## src/rtl/taillight_sequencer.sv

```systemverilog
// Six-lamp tail light sequencer: arbitrates turn/hazard/brake into a 3-step sweep.
// Optional BRAKE_OVERLAY_EN lights the non-signalling side while braking.
module taillight_sequencer #(
    parameter int TICK_DIV = 4
) (
    input  logic       clk,
    input  logic       Reset,
    input  logic       left,
    input  logic       right,
    input  logic       hazard,
    input  logic       brake,
    output logic       LA,
    output logic       LB,
    output logic       LC,
    output logic       RA,
    output logic       RB,
    output logic       RC,
    output logic [1:0] mode,
    output logic [1:0] step,
    output logic       tick
);

    localparam int CW = (TICK_DIV > 1) ? $clog2(TICK_DIV) : 1;
    localparam logic [CW-1:0] CNT_MAX = CW'(TICK_DIV - 1);

    localparam logic [1:0] S_IDLE = 2'd0;
    localparam logic [1:0] S_1    = 2'd1;
    localparam logic [1:0] S_2    = 2'd2;
    localparam logic [1:0] S_3    = 2'd3;

    localparam logic [1:0] M_IDLE  = 2'b00;
    localparam logic [1:0] M_LEFT  = 2'b01;
    localparam logic [1:0] M_RIGHT = 2'b10;
    localparam logic [1:0] M_HAZ   = 2'b11;

    logic [CW-1:0] cnt;
    logic [1:0]    arb_mode;
    logic          req;
    logic [1:0]    step_n;
    logic [1:0]    mode_n;
    logic [2:0]    sweep;
    logic [2:0]    lamp_l;
    logic [2:0]    lamp_r;

    assign tick = (cnt == CNT_MAX);

    always_ff @(posedge clk) begin
        if (Reset) begin
            cnt <= '0;
        end else if (tick) begin
            cnt <= '0;
        end else begin
            cnt <= cnt + 1'b1;
        end
    end

    // left+right together is treated as a hazard request
    always_comb begin
        req = hazard | left | right;
        if (hazard || (left && right)) begin
            arb_mode = M_HAZ;
        end else if (left) begin
            arb_mode = M_LEFT;
        end else if (right) begin
            arb_mode = M_RIGHT;
        end else begin
            arb_mode = M_IDLE;
        end
    end

    always_comb begin
        step_n = step;
        mode_n = mode;
        if (tick) begin
            unique case (step)
                S_1: step_n = S_2;
                S_2: step_n = S_3;
                S_IDLE, S_3: begin
                    if (req) begin
                        step_n = S_1;
                        mode_n = arb_mode;
                    end else begin
                        step_n = S_IDLE;
                        mode_n = M_IDLE;
                    end
                end
            endcase
        end
    end

    // Lamps track the next state so they move on the same edge as step/mode
    always_comb begin
        sweep  = {step_n != S_IDLE, step_n >= S_2, step_n == S_3};
        lamp_l = mode_n[0] ? sweep : 3'b000;
        lamp_r = mode_n[1] ? sweep : 3'b000;
        if (step_n == S_IDLE && brake) begin
            lamp_l = 3'b111;
            lamp_r = 3'b111;
        end
`ifdef BRAKE_OVERLAY_EN
        if (brake && mode_n == M_LEFT) begin
            lamp_r = 3'b111;
        end
        if (brake && mode_n == M_RIGHT) begin
            lamp_l = 3'b111;
        end
`endif
    end

    always_ff @(posedge clk) begin
        if (Reset) begin
            step         <= S_IDLE;
            mode         <= M_IDLE;
            {LA, LB, LC} <= 3'b000;
            {RA, RB, RC} <= 3'b000;
        end else begin
            step         <= step_n;
            mode         <= mode_n;
            {LA, LB, LC} <= lamp_l;
            {RA, RB, RC} <= lamp_r;
        end
    end

endmodule

```

## config.mk

```make
export PLATFORM = asap7
export DESIGN_NAME = taillight_sequencer
export DESIGN_NICKNAME = d
export VERILOG_FILES = /design/src/rtl/taillight_sequencer.sv
export SDC_FILE = /design/constraint.sdc
export NUM_CORES = 1
export LEC_CHECK = 0
export BUFFER_PORTS_ARGS = -buffer_cell BUFx4_ASAP7_75t_R
export CORE_UTILIZATION = 42
export CORNER = BC
export DETAILED_ROUTE_END_ITERATION = 6
export PLACE_DENSITY = 0.65
export SLEW_MARGIN = 30
export SYNTH_ARGS = -nofsm -noshare
export SYNTH_HDL_FRONTEND = slang
export SYNTH_SLANG_ARGS = --single-unit
```

## constraint.sdc

```tcl
# times in ps, capacitances in fF
create_clock -name clk -period 230 [get_ports clk]
set_clock_uncertainty 10 [all_clocks]
set_input_delay 11.5 -clock clk [delete_from_list [all_inputs] [get_ports clk]]
set_output_delay 11.5 -clock clk [all_outputs]
set_load 2 [all_outputs]
```

==> results of run 1 <==
==> timing repair <==
item	CTS	global route
hold buffers	1	0
gates resized for setup	0	0
setup buffers	0	0
endpoints found under the hold margin	2	0
==> state kept, by name, summed over array words and instances, names as in the netlist <==
register,cells
LA,1
LC,1
cnt,2
RB,1
RA,1
step,2
mode,2
LB,1
RC,1
==> synthesized netlist by cell type, drive strengths merged <==
library cell	n
INV	13
DFFHQN	12
AO21	8
AND2	7
OAI21	5
OA21	3
OR2	3
OR3	3
NAND2	2
XNOR2	2
NOR3	1
OA211	1
XOR2	1
==> power by group <==
part | internal (W) | switching [W]
registers | 0.0000883 | 0.00000416
logic | 0.0000285 | 0.0000210
clock network | 0.0000176 | 0.0000237
==> final timing paths <==
check                           slack (ps)                from       endpoint
worst min register to register          29  mode[0]$_SDFF_PP0_  LB$_SDFF_PP0_
worst max register to register          71  step[1]$_SDFF_PP0_  RC$_SDFF_PP0_
worst min-delay path                    10               Reset  LC$_SDFF_PP0_
worst max-delay path                    71  step[1]$_SDFF_PP0_  RC$_SDFF_PP0_
==> cells by family (layout without fill, tap and decap cells) <==
family	after synthesis	after routing
AO/OA/AOI/OAI	17	17
flip-flops	12	12
AND/OR/NAND/NOR	16	16
buffers and inverters	13	33
XOR/XNOR	3	3
==> final cells by class <==
cell class,instances,area (um^2)
Fill cell,101,6.692
Multi-Input combinational cell,36,3.835
Sequential cell,12,3.499
Timing Repair Buffer,17,1.706
Tap cell,30,0.8748
Inverter,13,0.6707
Clock buffer,3,0.2187
==> critical path: cells and delay by family, from the launching register on <==
family / cells / cell delay, ps
xor+xnor: 1 / 31
simple gates: 1 / 35
flops: 1 / 48
compound gates: 2 / 23
==> routing by layer <==
layer,up-vias,GRT usage,share of wire
M4,7,0.02041,0.094
M5,0,0.03128,0.043
M2,266,0.08592,0.43
M7,-,0,0
M3,24,0.06905,0.42
M6,0,0,0
M1,230,-,-
==> through the flow <==
step	cells	setup slack (ps)	utilization
after global placement	107	74.63	0.6008
after floorplan	61	76.85	-
after detailed placement	107	72.08	0.6008
after global routing	111	66.72	0.6175
after CTS	111	71.94	0.6175
final	111	71.41	0.6175
==> parameters.txt, run 1 <==
Parameter                              Value

Hold path
  Worst hold path stage count    4
  Class of the tightest hold or removal check    in2reg

Timing
  RSZ-0062 raised after global routing    no
  Final clock period utilization by the worst path    0.6895
  Minimum hold slack    9.922 ps
  Max-slew violations    0
  Slew at the pin closest to its max-slew limit    35.88 ps
  Max transition margin    0.8879
  Number of endpoints failing setup at the final stage    0
  Setup TNS after final layout    0 ps
  Min Clock Period, post-route    ~160 ps
  Number of endpoints with negative hold slack in the final report    0
  Max Clock Freq    about 6300 MHz

Finish
  Ant diodes    0
  Area growth syn-to-layout    34.98%
  Fin area    ~11 um^2
  Layout cell share with drive strength beyond 1    0.4691
  Nets    89
  Most frequent cells in the layout    BUFx4_ASAP7_75t_R, DFFHQNx1_ASAP7_75t_R, INVx1_ASAP7_75t_R, AO21x1_ASAP7_75t_R, AND2x2_ASAP7_75t_R
  Most common cell after layout, fill and taps aside    BUFx4_ASAP7_75t_R

Route
  Post-route antenna net violation count    0
  Post-route DRC violation count    0
  M3 Routed Length    between 40 and 50 um
  DR vias/cell    roughly 4.7
  Via Count    roughly 530
  Detailed Route WL    117 um
  Number of DRC markers in iteration 0    4
  Iteration count of the initial detailed-routing pass    2
  M4 wirelength from detailed routing    11 um
  Average wire per standard cell    between 1 and 1.5 um
  M2 wire length    50 um

Place
  Weighted congestion at the end of routability-driven global placement    0.5121
  Total placed instance area    10.51 um^2
  Count of input and output buffers    16
  Detailed placer's ending HPWL    102.4 um

Logic synthesis
  Xor-xnor portion of the synthesized cell area    0.06193
  Post-synthesis adder-cell area fraction    0
  Biggest area consumer among synthesized cells    DFFHQNx1_ASAP7_75t_R
  Post-synth top area share    0.4372
  Share of synthesized cell area in and, or, nand and nor gates    0.2040
  Total of warnings raised by yosys    1
  Synth area leaders    DFFHQNx1_ASAP7_75t_R, AO21x1_ASAP7_75t_R, OAI21x1_ASAP7_75t_R, AND2x2_ASAP7_75t_R, INVx1_ASAP7_75t_R
  Syn_area_per_cell    0.1312 um^2
  Post-synthesis net count    67
  Cells after Synth    61
  Fraction of the mapped netlist area in compound gates    0.2131
  Sequential element share of the synthesized area    0.4372
  Dominant combinational cell family by area after synthesis    compound AO/OA/AOI/OAI gates
  Count of different cell masters after synthesis    18
  Number of storage elements in the synthesis netlist    12
  Synthesized area    8.004 um^2

Floorplanning
  Count of boundary I/O pins    17
  Core Region    17.50 um^2
  DIE AREA    40.51 um^2
  Width of the die    6.365 um
  Starting density of the core    0.4575
  Row count    15
  Y dimension of the die    ~6.4 um

Global route
  Maximum number of pins on one net before global-route repair    10
  All-layer global routing usage    0.04150
  Vias in the first global route    approximately 530
  Remaining global-route overflow    0
  Wire length of the first global-routing pass    ~210 um

Clock tree
  CTS Buffer Depth    2
  CTS tree    done
  Clock latency reported for the late side of the worst-skew pair    between 20 and 30 ps
  Clock root buffer master    BUFx2_ASAP7_75t_R
  Total clock sinks    12
  H-tree level count    1
  Clock transition at path regs    around 15 ps
  Inserted Clock Buffers    3

Setup path
  Arrival time at the worst endpoint    168 ps
  Slowest cell on the critical path    DFFHQNx1_ASAP7_75t_R
  Depth of the worst register-to-register path    4
  Path type of the worst setup path    reg2reg
  Capturing element type of the critical path    flop
  CP dominant cell by count    OAI21x1_ASAP7_75t_R
  Critical path required time    roughly 240 ps
  Sort of element at the start of the critical path    flop
  Largest fanout on the critical path    5
  Ordered cell list for the critical path    XNOR2x2, OAI21x1, OR3x2, OAI21x1
  Slowest stage delay, CP    just under 50 ps

Power and ir drop
  Power after layout    0.0001833 W
  P_leak    7.093 nW
  Total power density per cell area    approximately 17000 nW/um^2
  VDD IR max    around 3.6 mV

Job
  Max-capacitance violation count    0

Status
  Outcome    complete, no violations
Note: power is estimated with default switching activity, not from simulation.
==> run 2, diff against run 1 <==
==> constraint.sdc (replaced) <==
# times in ps, capacitances in fF
create_clock -name clk -period 150 [get_ports clk]
set_clock_uncertainty 10 [all_clocks]
set_input_delay 7.5 -clock clk [delete_from_list [all_inputs] [get_ports clk]]
set_output_delay 7.5 -clock clk [all_outputs]
set_load 2 [all_outputs]
==> parameters.txt, run 2 (same netlist as run 1, synthesis figures left out) <==
Parameter                              Value

Status
  Outcome    finished with violations
  Violated checks    setup timing

Power and ir drop
  VDD IR max    6.390 mV (+80%)
  Comb pwr share    0.274 (+0.004)
  Clk pwr share    0.273 (+0.048)
  Portion of total power attributed to sequential cells    0.453 (-0.052)
  Total power density per cell area    27130 nW/um^2 (+60%)
  P_leak    7.786 nW (+9.8%)
  Power after layout    0.0003106 W (+69%)
  Switching component of the power    0.00008254 W (+69%)
  Proportion of total power due to net switching    0.2658 (-0.0008144)
  Cell internal pwr    0.0002280 W (+70%)

Global route
  Remaining global-route overflow    0 (unchanged)
  Maximum number of pins on one net before global-route repair    10 (unchanged)
  Vias in the first global route    561 (+6.9%)
  Wire length of the first global-routing pass    240 um (+15%)
  All-layer global routing usage    0.04636 (+0.004859)

Setup path
  Critical path required time    160 ps (-79 ps)
  Path type of the worst setup path    reg2reg
  Sort of element at the start of the critical path    flop
  Arrival time at the worst endpoint    162 ps (-6 ps)
  Largest fanout on the critical path    5 (unchanged)
  Capturing element type of the critical path    flop

Finish
  Leading registers by flop count    cnt x2, mode x2, step x2
  Area growth syn-to-layout    42.99%
  Area of the multi-input gates    3.835 um^2 (unchanged)
  Ant diodes    0 (unchanged)
  Final core utilization    0.6542 (+0.03667)
  Layout cell share with drive strength beyond 1    0.5114 (+0.04223)
  Most frequent cells in the layout    BUFx4_ASAP7_75t_R, DFFHQNx1_ASAP7_75t_R, INVx1_ASAP7_75t_R, AO21x1_ASAP7_75t_R
  Most common cell after layout, fill and taps aside    BUFx4_ASAP7_75t_R
  Filler cell count    100 (-0.99%)
  Area used by sequential logic in the layout    3.499 um^2 (unchanged)
  Nets    95 (+6.7%)

Route
  M3 Routed Length    60 um (+22%)
  Number of DRC markers in iteration 0    4 (unchanged)
  Post-route antenna net violation count    0 (unchanged)
  Via Count    549 (+4.2%)
  Highest routed metal layer    M5
  Average wire per standard cell    1.119 um (+6.1%)
  Iteration count of the initial detailed-routing pass    3 (+1)
  M2 wire length    56 um (+12%)
  M4 wirelength from detailed routing    10 um (-9.1%)
  Post-route DRC violation count    0 (unchanged)
  Detailed Route WL    132 um (+13%)
  DR vias/cell    4.653 (-2.0%)

Floorplanning
  Row count    15 (unchanged)
  Starting density of the core    0.4575 (unchanged)
  Y dimension of the die    6.365 um (unchanged)
  Count of boundary I/O pins    17 (unchanged)
  DIE AREA    40.51 um^2 (unchanged)
  Core Region    17.50 um^2 (unchanged)
  Width of the die    6.365 um (unchanged)

Job
  Max-capacitance violation count    0 (unchanged)

Clock tree
  CTS tree    done
  CTS Buffer Depth    2 (unchanged)
  Clock root buffer master    BUFx2_ASAP7_75t_R
  Clock latency reported for the late side of the worst-skew pair    30 ps (about the same)
  Post-cts resize count    0 (unchanged)
  H-tree level count    1 (unchanged)
  Total clock sinks    12 (unchanged)
  Clock transition at path regs    18 ps (+3 ps)
  Inserted Clock Buffers    3 (unchanged)

Timing
  Slew at the pin closest to its max-slew limit    31.93 ps (-3.947 ps)
  Max-slew violations    0 (unchanged)
  Min Clock Period, post-route    152.2 ps (-6.348 ps)
  Number of endpoints with negative hold slack in the final report    0 (unchanged)
  Number of endpoints failing setup at the final stage    4 (+4)
  Final clock period utilization by the worst path    1.015 (+0.3254)
  RSZ-0062 raised after global routing    yes
  Max Clock Freq    6568 MHz (+4.2%)
  Max transition margin    0.9002 (+0.01233)
  Minimum setup slack in the final design    -2.245 ps (-73.65 ps)
  Setup TNS after final layout    -6.399 ps (-6.399 ps)

Hold path
  Class of the tightest hold or removal check    in2reg

Place
  Weighted congestion at the end of routability-driven global placement    0.4868 (-4.9%)
  Count of input and output buffers    16 (unchanged)
  Detailed placer's ending HPWL    109.8 um (+7.2%)
[run 2: cell types whose count changed in the layout (fill, tap and decap cells not counted)]
cell,before,now
BUFx4f_ASAP7_75t_R,0,1
BUFx3_ASAP7_75t_R,0,6
[run 2: cell type report]
cell class / count / area share
clock buffer: 4 / 0.02930
inverter: 13 / 0.05860
multi-input combinational: 36 / 0.3350
sequential: 12 / 0.3057
tap: 30 / 0.07643
timing repair buffer: 23 / 0.1949
[run 2: routing by layer]
| metal | vias up | GRT usage |
|---|---|---|
| M7 | - | 0 |
| M6 | 0 | 0 |
| M5 | 0 | 0.03024 |
| M4 | 7 | 0.01837 |
| M3 | 25 | 0.07758 |
| M2 | 273 | 0.1039 |
| M1 | 244 | - |
[run 2: metrics by stage]
stage,worst slack [ps],std cells,instance area [um^2],hold WS (ps)
3_3_place_gp,1.544,113,11.04,27.74
3_5_place_dp,-1.220,113,11.04,28.10
5_1_grt,-7.703,118,11.45,5.231
2_1_floorplan,-2.207,61,8.004,8.332
6_report,-2.245,118,11.45,5.073
4_1_cts,-2.104,118,11.45,4.578
[run 2: repair_timing]
| item | CTS | global route |
|---|---|---|
| pin swaps | 0 | 1 |
| setup endpoints to repair | 4 | 6 |
| hold buffers | 1 | 0 |
| setup buffers | 0 | 0 |
| hold endpoints to repair | 2 | 0 |
[run 2: power groups by stage]
stage | clock network, W | registers (W) | logic (W)
after detailed placement | 0 | 0.000145 | 0.0000850
final | 0.0000848 | 0.000141 | 0.0000851
after floorplan | 0 | 0.000145 | 0.0000517
after global placement | 0 | 0.000145 | 0.0000849
after CTS | 0.0000860 | 0.000141 | 0.0000858
after global routing | 0.0000893 | 0.000141 | 0.0000891
[run 2: worst max-delay path, cell delays in order (launching register included)]
cell	delay, ps
DFFHQNx1_ASAP7_75t_R	46
XNOR2x2_ASAP7_75t_R	30
OAI21x1_ASAP7_75t_R	14
OR3x2_ASAP7_75t_R	34
OAI21x1_ASAP7_75t_R	8
[run 2: final timing paths]
path,start,to,slack (ps),cells after the start
max,step[0]$_SDFF_PP0_,RC$_SDFF_PP0_,-2,4
min,brake,LB$_SDFF_PP0_,5,4
max reg2reg,step[0]$_SDFF_PP0_,RC$_SDFF_PP0_,-2,4
min reg2reg,mode[0]$_SDFF_PP0_,LB$_SDFF_PP0_,30,1
